**config.mk**
```make
export PLATFORM = ihp-sg13g2
export DESIGN_NAME = fetch_sequencer
export DESIGN_NICKNAME = d
export VERILOG_FILES = /design/src/rtl/fetch_sequencer.sv
export SDC_FILE = /design/constraint.sdc
export NUM_CORES = 1
export LEC_CHECK = 0
export BUFFER_PORTS_ARGS = -buffer_cell sg13g2_buf_4
export CORE_AREA = 25 25 88 91
export CTS_CLUSTER_DIAMETER = 60
export CTS_CLUSTER_SIZE = 6
export DETAILED_ROUTE_END_ITERATION = 6
export DIE_AREA = 0 0 113 116
export SETUP_SLACK_MARGIN = 0.15
export SLEW_MARGIN = 10
export SYNTH_ARGS = -nofsm -noshare
export SYNTH_HDL_FRONTEND = slang
export SYNTH_SLANG_ARGS = --single-unit
```
**constraint.sdc**
```tcl
create_clock -name CLK -period 1.1 [get_ports CLK]
set_input_delay 0.11 -clock CLK [delete_from_list [all_inputs] [get_ports CLK]]
set_output_delay 0.11 -clock CLK [all_outputs]
set_load 0.05 [all_outputs]
```
**src/rtl/fetch_sequencer.sv**
```systemverilog
// Fetch-stage redirect sequencer: drives PCSrc/pc_en, holds redirects across misses and stalls, emits IF/ID flushes.
// Optional performance counters are compiled in with the FETCH_SEQ_PERF_EN macro.
module fetch_sequencer #(
  parameter int WAIT_MAX = 64,
  parameter int CNT_W    = 7
) (
  input  logic       CLK,
  input  logic       nRST,
  input  logic       ihit,
  input  logic       stall,
  input  logic       halt,
  input  logic       br_req,
  input  logic       jr_req,
  input  logic       j_req,
  output logic [1:0] PCSrc,
  output logic       pc_en,
  output logic       imemREN,
  output logic       if_flush,
  output logic       id_flush,
  output logic       fetch_timeout,
  output logic       busy
`ifdef FETCH_SEQ_PERF_EN
  ,
  output logic [31:0] redirect_cnt,
  output logic [31:0] miss_cycle_cnt
`endif
);

  typedef enum logic [1:0] {
    ST_RUN  = 2'd0,
    ST_WAIT = 2'd1,
    ST_HALT = 2'd2
  } state_t;

  localparam logic [1:0]       SRC_PC4  = 2'd0;
  localparam logic [1:0]       SRC_BR   = 2'd1;
  localparam logic [1:0]       SRC_J    = 2'd2;
  localparam logic [1:0]       SRC_JR   = 2'd3;
  localparam logic [CNT_W-1:0] CNT_MAX  = CNT_W'(WAIT_MAX);
  localparam logic [CNT_W-1:0] CNT_ONE  = CNT_W'(1);
  localparam logic [CNT_W-1:0] CNT_ZERO = CNT_W'(0);

  state_t           state_r, state_nx;
  logic [1:0]       pend_r, pend_nx;
  logic [CNT_W-1:0] cnt_r, cnt_nx;
  logic             timeout_r, timeout_nx;
  logic [1:0]       req_src_s, eff_src_s;
  logic             has_req_s, go_s;

  // Priority rank differs from the source encoding: br > jr > j.
  function automatic logic [1:0] rank(input logic [1:0] src);
    case (src)
      SRC_BR:  rank = 2'd3;
      SRC_JR:  rank = 2'd2;
      SRC_J:   rank = 2'd1;
      default: rank = 2'd0;
    endcase
  endfunction

  // Same-cycle request arbitration.
  always_comb begin
    has_req_s = br_req | jr_req | j_req;
    go_s      = ihit & ~stall;
    if (br_req) begin
      req_src_s = SRC_BR;
    end else if (jr_req) begin
      req_src_s = SRC_JR;
    end else if (j_req) begin
      req_src_s = SRC_J;
    end else begin
      req_src_s = SRC_PC4;
    end
    if (has_req_s && (rank(req_src_s) >= rank(pend_r))) begin
      eff_src_s = req_src_s;
    end else begin
      eff_src_s = pend_r;
    end
  end

  // Next-state and output decode.
  always_comb begin
    state_nx   = state_r;
    pend_nx    = pend_r;
    cnt_nx     = cnt_r;
    timeout_nx = timeout_r;
    PCSrc      = SRC_PC4;
    pc_en      = 1'b0;
    imemREN    = 1'b1;
    if_flush   = 1'b0;
    id_flush   = 1'b0;
    busy       = 1'b0;
    case (state_r)
      ST_RUN: begin
        if (halt) begin
          state_nx = ST_HALT;
          pend_nx  = SRC_PC4;
          cnt_nx   = CNT_ZERO;
        end else if (has_req_s && go_s) begin
          PCSrc    = req_src_s;
          pc_en    = 1'b1;
          if_flush = 1'b1;
          id_flush = (req_src_s == SRC_BR);
        end else if (has_req_s) begin
          pend_nx  = req_src_s;
          state_nx = ST_WAIT;
        end else begin
          pc_en = go_s;
        end
      end
      ST_WAIT: begin
        busy = 1'b1;
        if (halt) begin
          state_nx = ST_HALT;
          pend_nx  = SRC_PC4;
          cnt_nx   = CNT_ZERO;
        end else if (go_s) begin
          PCSrc    = eff_src_s;
          pc_en    = 1'b1;
          if_flush = 1'b1;
          id_flush = (eff_src_s == SRC_BR);
          pend_nx  = SRC_PC4;
          cnt_nx   = CNT_ZERO;
          state_nx = ST_RUN;
        end else begin
          PCSrc   = eff_src_s;
          pend_nx = eff_src_s;
          // Only a missing fetch ages the wait; a stalled hit just holds.
          if (!ihit) begin
            if (cnt_r != CNT_MAX) begin
              cnt_nx = cnt_r + CNT_ONE;
            end else begin
              cnt_nx = cnt_r;
            end
            timeout_nx = timeout_r | (cnt_nx == CNT_MAX);
          end else begin
            cnt_nx = cnt_r;
          end
        end
      end
      ST_HALT: begin
        imemREN = 1'b0;
        pend_nx = SRC_PC4;
      end
      default: begin
        state_nx = ST_RUN;
        pend_nx  = SRC_PC4;
        cnt_nx   = CNT_ZERO;
      end
    endcase
    fetch_timeout = timeout_r;
  end

  // State, pending source, wait counter and sticky timeout.
  always_ff @(posedge CLK or negedge nRST) begin
    if (!nRST) begin
      state_r   <= ST_RUN;
      pend_r    <= SRC_PC4;
      cnt_r     <= CNT_ZERO;
      timeout_r <= 1'b0;
    end else begin
      state_r   <= state_nx;
      pend_r    <= pend_nx;
      cnt_r     <= cnt_nx;
      timeout_r <= timeout_nx;
    end
  end

`ifdef FETCH_SEQ_PERF_EN
  // Performance counters; frozen once halted.
  always_ff @(posedge CLK or negedge nRST) begin
    if (!nRST) begin
      redirect_cnt   <= 32'd0;
      miss_cycle_cnt <= 32'd0;
    end else if (state_r != ST_HALT) begin
      if (if_flush) begin
        redirect_cnt <= redirect_cnt + 32'd1;
      end
      if (imemREN && !ihit) begin
        miss_cycle_cnt <= miss_cycle_cnt + 32'd1;
      end
    end
  end
`endif

endmodule

```
# --- After elaboration in Yosys (flattened, before gate mapping) ---
# Index checks and enable logic that the tools add are counted.
totals:
  regBits: 12
  elab_cells: 86
op_classes:
  n_addsub: 1
  magnitude_cmp: 1
  n_eq_ne: 16
  muxes: 48
  bitwise_logic: 9
  reduce_logical: 7
op_table:
  columns: ["operator", "count"]
  rows:
  - ["2-to-1 mux 7 bit", 9]
  - ["2-to-1 mux 2 bit", 17]
  - ["one-hot mux 7 bit (3 select lines)", 1]
  - ["one-hot mux 2 bit (3 select lines)", 3]
  - ["2-to-1 mux 1 bit", 13]
  - ["equality test 2 bit (second input constant)", 5]
  - ["!= test 3 bit (second input constant)", 3]
  - ["equality test 2 x 1 -> 1 bit (second input constant)", 4]
  - ["one-hot mux 2 bit (2 select lines)", 2]
  - ["AND reduction 4 bit", 2]
  - ["adder 7 x 1 -> 7 bit (second input constant)", 1]
  - ["equality test 7 bit (second input constant)", 1]
  - ["!= test 7 bit (second input constant)", 1]
  - ["one-hot mux 1 bit (2 select lines)", 3]
  - ["inverter 1 bit", 5]
  - ["!= test 4 bit (second input constant)", 1]
  - ["OR 1 bit", 3]
  - ["AND reduction 3 bit", 1]
  - [">= comparator 2 bit", 1]
  - ["logical AND 1 bit", 2]
  - ["zero test 2 bit", 1]
  - ["!= test 2 bit (second input constant)", 1]
  - ["AND reduction 2 bit", 1]
  - ["bitwise AND 1 bit", 1]

# --- Logic depth before layout (Yosys ltp) ---
# Gate-level depths: netlist of the first run.
logic_depth:
  ltp_word: 12
  depth_mapped: 6
  ltp_nobuf: 4

# --- Worst setup path after synthesis of the first run ---
# No wires, ideal clock.
synth_timing:
  kind: "register to output"
  from: "register state_r[1]"
  to: "output port PCSrc[1]"
  t_arrival_ns: 0.978
  t_required_ns: 0.990
  setup_slack_ns: 0.012
  stages_incl_launch_ff: 5
  cell_sequence: "dfrbpq_1 > nand2b_2 > inv_1 > nand3_1 > a21oi_1"
synth_via:
  elab_chain_len: 2
  elab_cells_between_ends: 3
synth_lines:
  columns: ["element", "line_no", "source"]
  rows:
  - ["start: declaration", "43", "state_t state_r, state_nx;"]
  - ["start signal: assignment", "161", "state_r <= state_nx;"]
  - ["equality test 2 x 1 -> 1 bit / zero test 2 bit (equally long branches)", "92", "case (state_r)"]
  - ["one-hot mux 2 bit (2 select lines) *", "92", null]
  - ["end: declaration", "15", "output logic [1:0] PCSrc,"]
# Mark *: on every way between the ends. The rest lies on a longest branch, timed or not.

# --- Final worst setup path of the first run ---
# Ends and elaborated chain as after synthesis.

==> results of run 1 <==
[per-layer routing]
| metal | vias up | routed length, um | GRT usage | part of all wire |
|---|---|---|---|---|
| Metal5 | - | 0 | 0 | 0 |
| Metal4 | 0 | 71 | 0 | 0.024 |
| Metal3 | 22 | 1500 | 0.0549 | 0.51 |
| Metal2 | 378 | 1380 | 0.0686 | 0.47 |
| Metal1 | 409 | - | - | - |
[area by class of cell]
| type | count | area share |
|---|---|---|
| clock buffers | 3 | 0.0151 |
| inverters | 12 | 0.0371 |
| multi-input cells | 68 | 0.390 |
| flip-flops and latches | 12 | 0.329 |
| repair buffers | 34 | 0.229 |
[synthesized netlist by cell type, types with 2 or more instances]
master    number  area share
o21ai_1        8       0.053
nand2b_1       2       0.013
a22oi_1        5       0.040
a21oi_1        9       0.060
nand2b_2       2       0.021
nor4_1         6       0.048
nor3_1         4       0.027
buf_8          2       0.035
nand2_1        7       0.037
nand3_1        4       0.027
dfrbpq_1      12        0.43
inv_1         12       0.048
or2_1          3       0.020
nor2_1         5       0.027
and2_1         3       0.020
nand4_1        3       0.024
[power by group]
group	internal (mW)	switching (mW)
sequential	0.644	0.0276
combinational	0.164	0.192
clock	0.0547	0.0871
[path summary, 6_finish.rpt]
check	from	to	slack, ns
setup / recovery	state_r[1]	PCSrc[1]	0.07
hold / removal	nRST	cnt_r[4]	0.13
setup reg to reg	state_r[1]	cnt_r[5]	0.10
hold reg to reg	fetch_timeout	fetch_timeout	0.30
max in group asynchronous	nRST	pend_r[1]	0.68
min in group CLK	halt	state_r[1]	0.13
[metrics by stage]
stage          cell area [um^2]  instances
2_1_floorplan              1370         94
3_3_place_gp               1570        112
3_5_place_dp               1570        112
4_1_cts                    1680        123
5_1_grt                    1810        129
6_report                   1810        129
[what timing repair did]
item / 4_1_cts / 5_1_grt
gates resized for setup: 6 / 16
hold buffers: 0 / 0
setup endpoints to repair: 10 / 13
pin swaps: 5 / 10
setup buffers: 8 / 6
[kinds of logic (layout without fill, tap and decap cells)]
kind of cell | after synthesis | count (layout)
compound gates | 22 | 22
xor+xnor | 1 | 1
buf+inv | 14 | 49
flops | 12 | 12
simple gates | 45 | 45
[flip-flops by register name (all words and copies together) (netlist names)]
| name | cells |
|---|---|
| state_r | 2 |
| fetch_timeout | 1 |
| cnt_r | 7 |
| pend_r | 2 |
==> flow_summary.toml, run 1 <==
[logic_synthesis]
ys_seq_area_frac = 0.432
synth_compound_area_frac = 0.153
yosysWarnings = 1
synth_cell_types = 23
synthSimpleGateAreaFrac = 0.321
synth_xor_xnor_area_share = 0.0107
muxShareOfSynthArea = 0
synth_comb_area_leader = "simple AND/OR/NAND/NOR gates"
synth_area_per_cell_um2 = 14.5
synth_nets = 102
dominantRegCellSynth = "dfrbpq_1"
synth_area_um2 = 1360
synth-seq-cells = 12
synthCells = 94

[finish]
area_growth_pct = 32.8
layout_common_cells = "12 x buf_1, 11 x inv_1, 10 x buf_2, 10 x buf_4"
diodes = 0
fin_nets = 139
fillCellCount = 261
seq_area_um2 = 595
layout-drive-gt1-share = 0.326
final_common_cell = "buf_1"
final_util = 0.451
multiInputGateArea_um2 = 704

[placement]
port_buffers = 15
place_ws_ns = 0.119
gp_congestion = 0.522
dpl.hpwl_um = 2110

[floorplan]
coreArea_um2 = 4010
nWellTaps = 0
initial_core_util = 0.339
die_y_um = 116
rows = 17
die-area_um2 = 13100
dieWidth_um = 113
num_io_pins = 16

[worst_setup_path]
worstPathRequired_ns = 0.99
reg2reg_depth = 7
crit_type = "flop to primary output"
cp.depth = 5
critPathCaptureType = "primary output"
path_buf_inv = 1
worstPathMaxFanout = 3
cpPeakStageDelay_ns = 0.21
critical_path.slowest_cell = "dfrbpq_2"
critPathTopFamily = "simple AND/OR/NAND/NOR gates"
start_kind = "flop"
arrival_ns = 0.92
crit_chain = "or2_1, nand2b_2, or3_1, a21oi_2, buf_8"

[timing]
drv_fanout = 0
slew_headroom = 0.914
max_freq_ghz = 0.968
setup_viol = 0
final.setup.tns_ns = 0
skew_ns = 0.0113
hold_viol = 0
worst_slack_ns = 0.0664
fin_crit_ns = 1.03
whs_ns = 0.128
fin_crit_sh = 0.940
slew_viol_final = 0
tightest_slew_ns = 0.215
rsz0062_at_grt = "yes"

[global_route]
grt_pass1_wl_um = 4550
antenna_found_initial = 0
grt_pass1_vias = 760
overflow = 0
track_usage = 0.0306
grt_max_degree = 9

[power_and_ir_drop]
peakVddDrop_uv = 3040
p_per_area_nw_per_um2 = 647
power_mw = 1.17
p_leak_nw = 146

[clock_tree]
cts_max_path_buffers = 2
cts-root-buf = "buf_2"
cts_made_buffers = 3
clkSinkCount = 12
cts_tree = "done"
clk_pin_slew_ns = 0.07
cts_max_level = 1
clock_latency_ns = 0.17

[route]
vias = 809
drt_wl_total_um = 2960
wl_per_cell_um = 22.9
drtIter0Drc = 32
dr.pass1.iters = 4
drc_errors = 0
ant_nets = 0
vias_per_cell = 6.27

[run]
max_cap_viol_count = 0

[worst_hold_path]
min-delay-path-class = "input port to async pin"

[outcome]
status = "completed"
No activity file was read; power rests on OpenSTA's default activity.
==> inputs of run 2 (changes only) <==
Settings changed: ABC_AREA set to 1, CELL_PAD_IN_SITES_DETAIL_PLACEMENT set to 2, CELL_PAD_IN_SITES_GLOBAL_PLACEMENT set to 2, CORE_AREA 25 25 88 91 to not set, CORE_MARGIN set to 25, CORE_UTILIZATION set to 33, CTS_BUF_LIST set to sg13g2_buf_16, DIE_AREA 0 0 113 116 to not set, PLACE_DENSITY_LB_ADDON set to 0.1.
==> run 2 against run 1 <==
Net effect:
- largest power group unchanged
- via count grew 1.2%
- synthesized cell count rose by 16%
- worst setup slack better by 0.00078 ns
- final area increased by 9.5%
==> flow_summary.toml, run 2 <==
[clock_tree]
clkSinkCount = 12
cts_max_level = 1
cts_made_buffers = 3
cts_tree = "done"
clk_pin_slew_ns = 0.02
cts_max_path_buffers = 2
cts-root-buf = "buf_16"
clock_latency_ns = 0.12

[logic_synthesis]
synth.most_common_cell = "nand2_1"
yosys-top-cells-area = "dfrbpq_1 43%, nand2_1 15%, o21ai_1 9.2%, inv_1 5.9%, nor2_1 5.8%"
yosys-top-cells-count = "28 x nand2_1, 15 x inv_1, 14 x o21ai_1"
synthCells = 109
synth_nets = 117
synth_area_per_cell_um2 = 12.7
dominantRegCellSynth = "dfrbpq_1"
yosysTopAreaCell = "dfrbpq_1"
ys_seq_area_frac = 0.426
synth-seq-cells = 12
yosysWarnings = 1
synth_area_um2 = 1380
yosys.area.top_type_share = 0.426
synth_cell_types = 18

[route]
vias = 819
wl_metal2_um = 2140
drt_wl_total_um = 3670
ant_nets = 0
wl_per_cell_um = 25.5
drtIter0Drc = 19
drc_errors = 0
dr.pass1.iters = 3
routed-wl-metal4_um = 21
vias_per_cell = 5.69
metal3WireLength_um = 1510

[floorplan]
num_io_pins = 16
die-area_um2 = 13100
rows = 16
coreArea_um2 = 3860
nWellTaps = 0
die_y_um = 115
dieWidth_um = 115
initial_core_util = 0.357

[finish]
diodes = 0
layout_common_cells = "17 x nand2_1, 14 x inv_1, 14 x o21ai_1, 14 x buf_4"
seq_area_um2 = 597
largest_reg_flops = 7
finalInstanceArea_um2 = 1980
layout-drive-gt1-share = 0.382
fillCellCount = 265
multiInputGateArea_um2 = 766
regMostFlops = "cnt_r"
largest_registers = "cnt_r (7), pend_r (2), state_r (2)"
area_growth_pct = 43.6
final_util = 0.513
final_common_cell = "nand2_1"
fin_nets = 153

[timing]
max_freq_ghz = 0.968
tightest_slew_ns = 0.238
rsz0062_at_grt = "yes"
slew_viol_final = 0
fin_crit_sh = 0.939
whs_ns = 0.186
final.setup.tns_ns = 0
fin_crit_ns = 1.03
skew_ns = 0.000278
hold_viol = 0
slew_headroom = 0.905
drv_fanout = 0
setup_viol = 0

[power_and_ir_drop]
peakVddDrop_uv = 5560
power_mw = 1.71
p_per_area_nw_per_um2 = 863
p_leak_nw = 126

[placement]
post_dp_cell_area_um2 = 1620
port_buffers = 15
dpl.hpwl_um = 2640
gp_congestion = 0.478

[worst_setup_path]
critical_path.slowest_cell = "dfrbpq_2"
arrival_ns = 1.04
crit_chain = "nand2_2, nor2_2, nand3_1, nand2_1, nand2_1, nor3_2, nand2_1, nand2_1"
reg2reg_depth = 8
worstPathMaxFanout = 4
r2r_setup_slack_ns = 0.07
path_buf_inv = 0
crit_top_cell = "nand2_1"
r2r-end = "fetch_timeout"
cpPeakStageDelay_ns = 0.20
worstPathRequired_ns = 1.11
crit_type = "flop to flop"
critPathCaptureType = "flop"
start_kind = "flop"
r2r_start = "cnt_r[1]"
critPathTopFamily = "simple AND/OR/NAND/NOR gates"

[global_route]
grt_pass1_vias = 885
grt_util_metal3 = 0.0590
track_usage = 0.0395
grtUsagemetal4 = 0
antenna_found_initial = 0
grt_max_degree = 9
busiest_layer = "Metal2"
grt_pass1_wl_um = 5540
overflow = 0
use_metal2 = 0.105

[worst_hold_path]
min-delay-path-class = "input port to async pin"

[outcome]
status = "completed"

[run]
max_cap_viol_count = 0
[run 2: per-layer routing]
| metal | vias to the layer above | share of wire |
|---|---|---|
| Metal1 | 426 | - |
| Metal2 | 387 | 0.58 |
| Metal3 | 6 | 0.41 |
| Metal4 | 0 | 0.0057 |
| Metal5 | - | 0 |
[run 2: layout make-up]
type | count | share of cell area
multi-input combinational | 79 | 0.387
clock buffer | 3 | 0.0687
timing repair buffer | 31 | 0.184
clock inverter | 1 | 0.00275
sequential | 12 | 0.302
inverter | 18 | 0.0559
[run 2: report_power, final]
group	switching (mW)	internal (mW)	total (mW)
clock network	0.141	0.400	0.540
logic	0.277	0.171	0.448
registers	0.0385	0.681	0.720
[run 2: worst reg2reg max path, delay by kind of cell (launching register included)]
family / cells / stage delay (ns)
AND/OR/NAND/NOR: 8 / 0.72
flip-flops: 1 / 0.20
[run 2: stage by stage]
stage | worst slack (ns) | instances
floorplan | 0.137 | 109
global placement | 0.0624 | 125
detailed placement | 0.0219 | 125
CTS | 0.102 | 137
global route | -0.0130 | 144
finish | 0.0672 | 144
[run 2: how the worst max path moves through the flow]
stage                           from       endpoint  slack, ns  depth (start not counted)
after global placement    state_r[1]       cnt_r[6]       0.06                          7
after CTS                 state_r[0]       if_flush       0.10                          6
after floorplan           state_r[0]       PCSrc[0]       0.14                          3
after global routing        cnt_r[0]  fetch_timeout      -0.01                          8
final                       cnt_r[1]  fetch_timeout       0.07                          8
after detailed placement  state_r[1]       cnt_r[3]       0.02                          7
[run 2: cells by family after synthesis]
logic type	share of synthesized area
simple gates	0.337
compound gates	0.128
flops	0.426
buf+inv	0.0776
xor+xnor	0.0316
[run 2: repair_timing]
action | in CTS | in global routing
gates resized for setup | 9 | 19
pin swaps | 6 | 9
setup endpoints to repair | 13 | 16
hold buffers | 0 | 0
setup buffers | 8 | 7
==> inputs of run 3 (changes only) <==
Settings changed: ABC_AREA 1 to not set, CORE_UTILIZATION 33 to 34.
==> run 3 against run 2 <==
Net effect:
- sequential power decreased by 5.7%
- critical path type is now flop to primary output
- critical endpoint is now PCSrc[1]
- final area decreased by 5.6%
- global-route usage is 0.25 points higher
- non-clock buffer count down 4
==> flow_summary.toml, run 3 (synthesis gave the netlist of run 1 again) <==
[timing]
skew_ns = 0.000983
hold_viol = 0
rsz0062_at_grt = "yes"
setup_viol = 0
slew_viol_final = 0
drv_fanout = 0
slew_headroom = 0.916
fin_crit_ns = 1.01
max_freq_ghz = 0.988
tightest_slew_ns = 0.209
fin_crit_sh = 0.920
whs_ns = 0.212
final.setup.tns_ns = 0

[finish]
largest_reg_flops = 7
area_growth_pct = 37.3
stdcell_count = 122
multiInputGateArea_um2 = 679
largest_registers = "cnt_r (7), pend_r (2), state_r (2)"
layout-drive-gt1-share = 0.287
fin_nets = 132
seq_area_um2 = 595
fillCellCount = 249
layout_common_cells = "11 x inv_1, 11 x buf_4, 8 x o21ai_1, 8 x dfrbpq_1, 8 x buf_1"
final_util = 0.495
diodes = 0
regMostFlops = "cnt_r"

[placement]
port_buffers = 15
dpl.hpwl_um = 2480
gp_congestion = 0.476
dp.cells = 113

[floorplan]
initial_core_util = 0.361
coreArea_um2 = 3770
nWellTaps = 0
dieWidth_um = 113
num_io_pins = 16
die_y_um = 113
rows = 16
die-area_um2 = 12800

[route]
drtIter0Drc = 54
ant_nets = 0
vias_per_cell = 6.43
vias = 785
drc_errors = 0
dr.pass1.iters = 4
wl_per_cell_um = 29.6
metal3WireLength_um = 1510
wl_metal2_um = 2110
drt_wl_total_um = 3610
routed-wl-metal4_um = 0

[worst_setup_path]
critPathTopFamily = "simple AND/OR/NAND/NOR gates"
worstPathRequired_ns = 0.99
crit_chain = "or2_1, nand2b_2, or3_1, a21oi_2, buf_8"
r2r_start = "state_r[1]"
crit_type = "flop to primary output"
cpPeakStageDelay_ns = 0.19
path_buf_inv = 1
r2r_setup_slack_ns = 0.19
worstPathMaxFanout = 4
r2r-end = "cnt_r[4]"
arrival_ns = 0.90
critPathCaptureType = "primary output"
critical_path.slowest_cell = "dfrbpq_2"
start_kind = "flop"
reg2reg_depth = 6

[clock_tree]
cts-root-buf = "buf_16"
cts_max_path_buffers = 2
clk_pin_slew_ns = 0.02
clkSinkCount = 12
cts_max_level = 1
hold_buffers = 0
cts_made_buffers = 3
clock_latency_ns = 0.12
cts_tree = "done"

[global_route]
grt_pass1_vias = 882
antenna_found_initial = 0
grt_max_degree = 9
grt_pass1_wl_um = 5850
track_usage = 0.0420
overflow = 0

[power_and_ir_drop]
p_per_area_nw_per_um2 = 844
peakVddDrop_uv = 20400
p_leak_nw = 131
power_mw = 1.58

[run]
max_cap_viol_count = 0

[outcome]
status = "completed"

[worst_hold_path]
min-delay-path-class = "input port to async pin"
run 3: power by group:
group,switching [mW],internal (mW),total (mW)
Combinational,0.198,0.167,0.365
Sequential,0.0280,0.651,0.679
Clock,0.136,0.397,0.533
Total,0.362,1.21,1.58
run 3: worst max-delay path by stage:
stage,start,end,slack [ns],depth (start not counted)
2_1_floorplan,state_r[1],PCSrc[1],0.18,4
3_3_place_gp,state_r[1],cnt_r[4],0.14,5
3_5_place_dp,state_r[1],cnt_r[4],0.11,5
4_1_cts,state_r[1],PCSrc[1],0.11,5
5_1_grt,state_r[1],PCSrc[1],0.05,5
6_report,state_r[1],PCSrc[1],0.09,5
run 3: layout make-up:
type,count,share of cell area
sequential,12,0.318
inverter,12,0.0359
multi-input combinational,68,0.363
clock buffer,3,0.0728
timing repair buffer,27,0.210
run 3: per-layer routing:
metal	global-route usage	vias to the layer above	part of all wire
Metal5	0	-	0
Metal3	0.0653	0	0.42
Metal1	-	399	-
Metal4	0	0	0
Metal2	0.108	386	0.58
run 3: timing repair:
action                                 4_1_cts  5_1_grt
setup buffers                                4        2
endpoints found under the hold margin        0        0
pin swaps                                    3        6
setup endpoints to repair                    9       12
gates resized for setup                      9        7
run 3: stage by stage:
stage	area (um^2)	setup WS (ns)
final	1870	0.0880
after global routing	1870	0.0465
after CTS	1820	0.105
after detailed placement	1580	0.109
after global placement	1580	0.145
after floorplan	1370	0.176
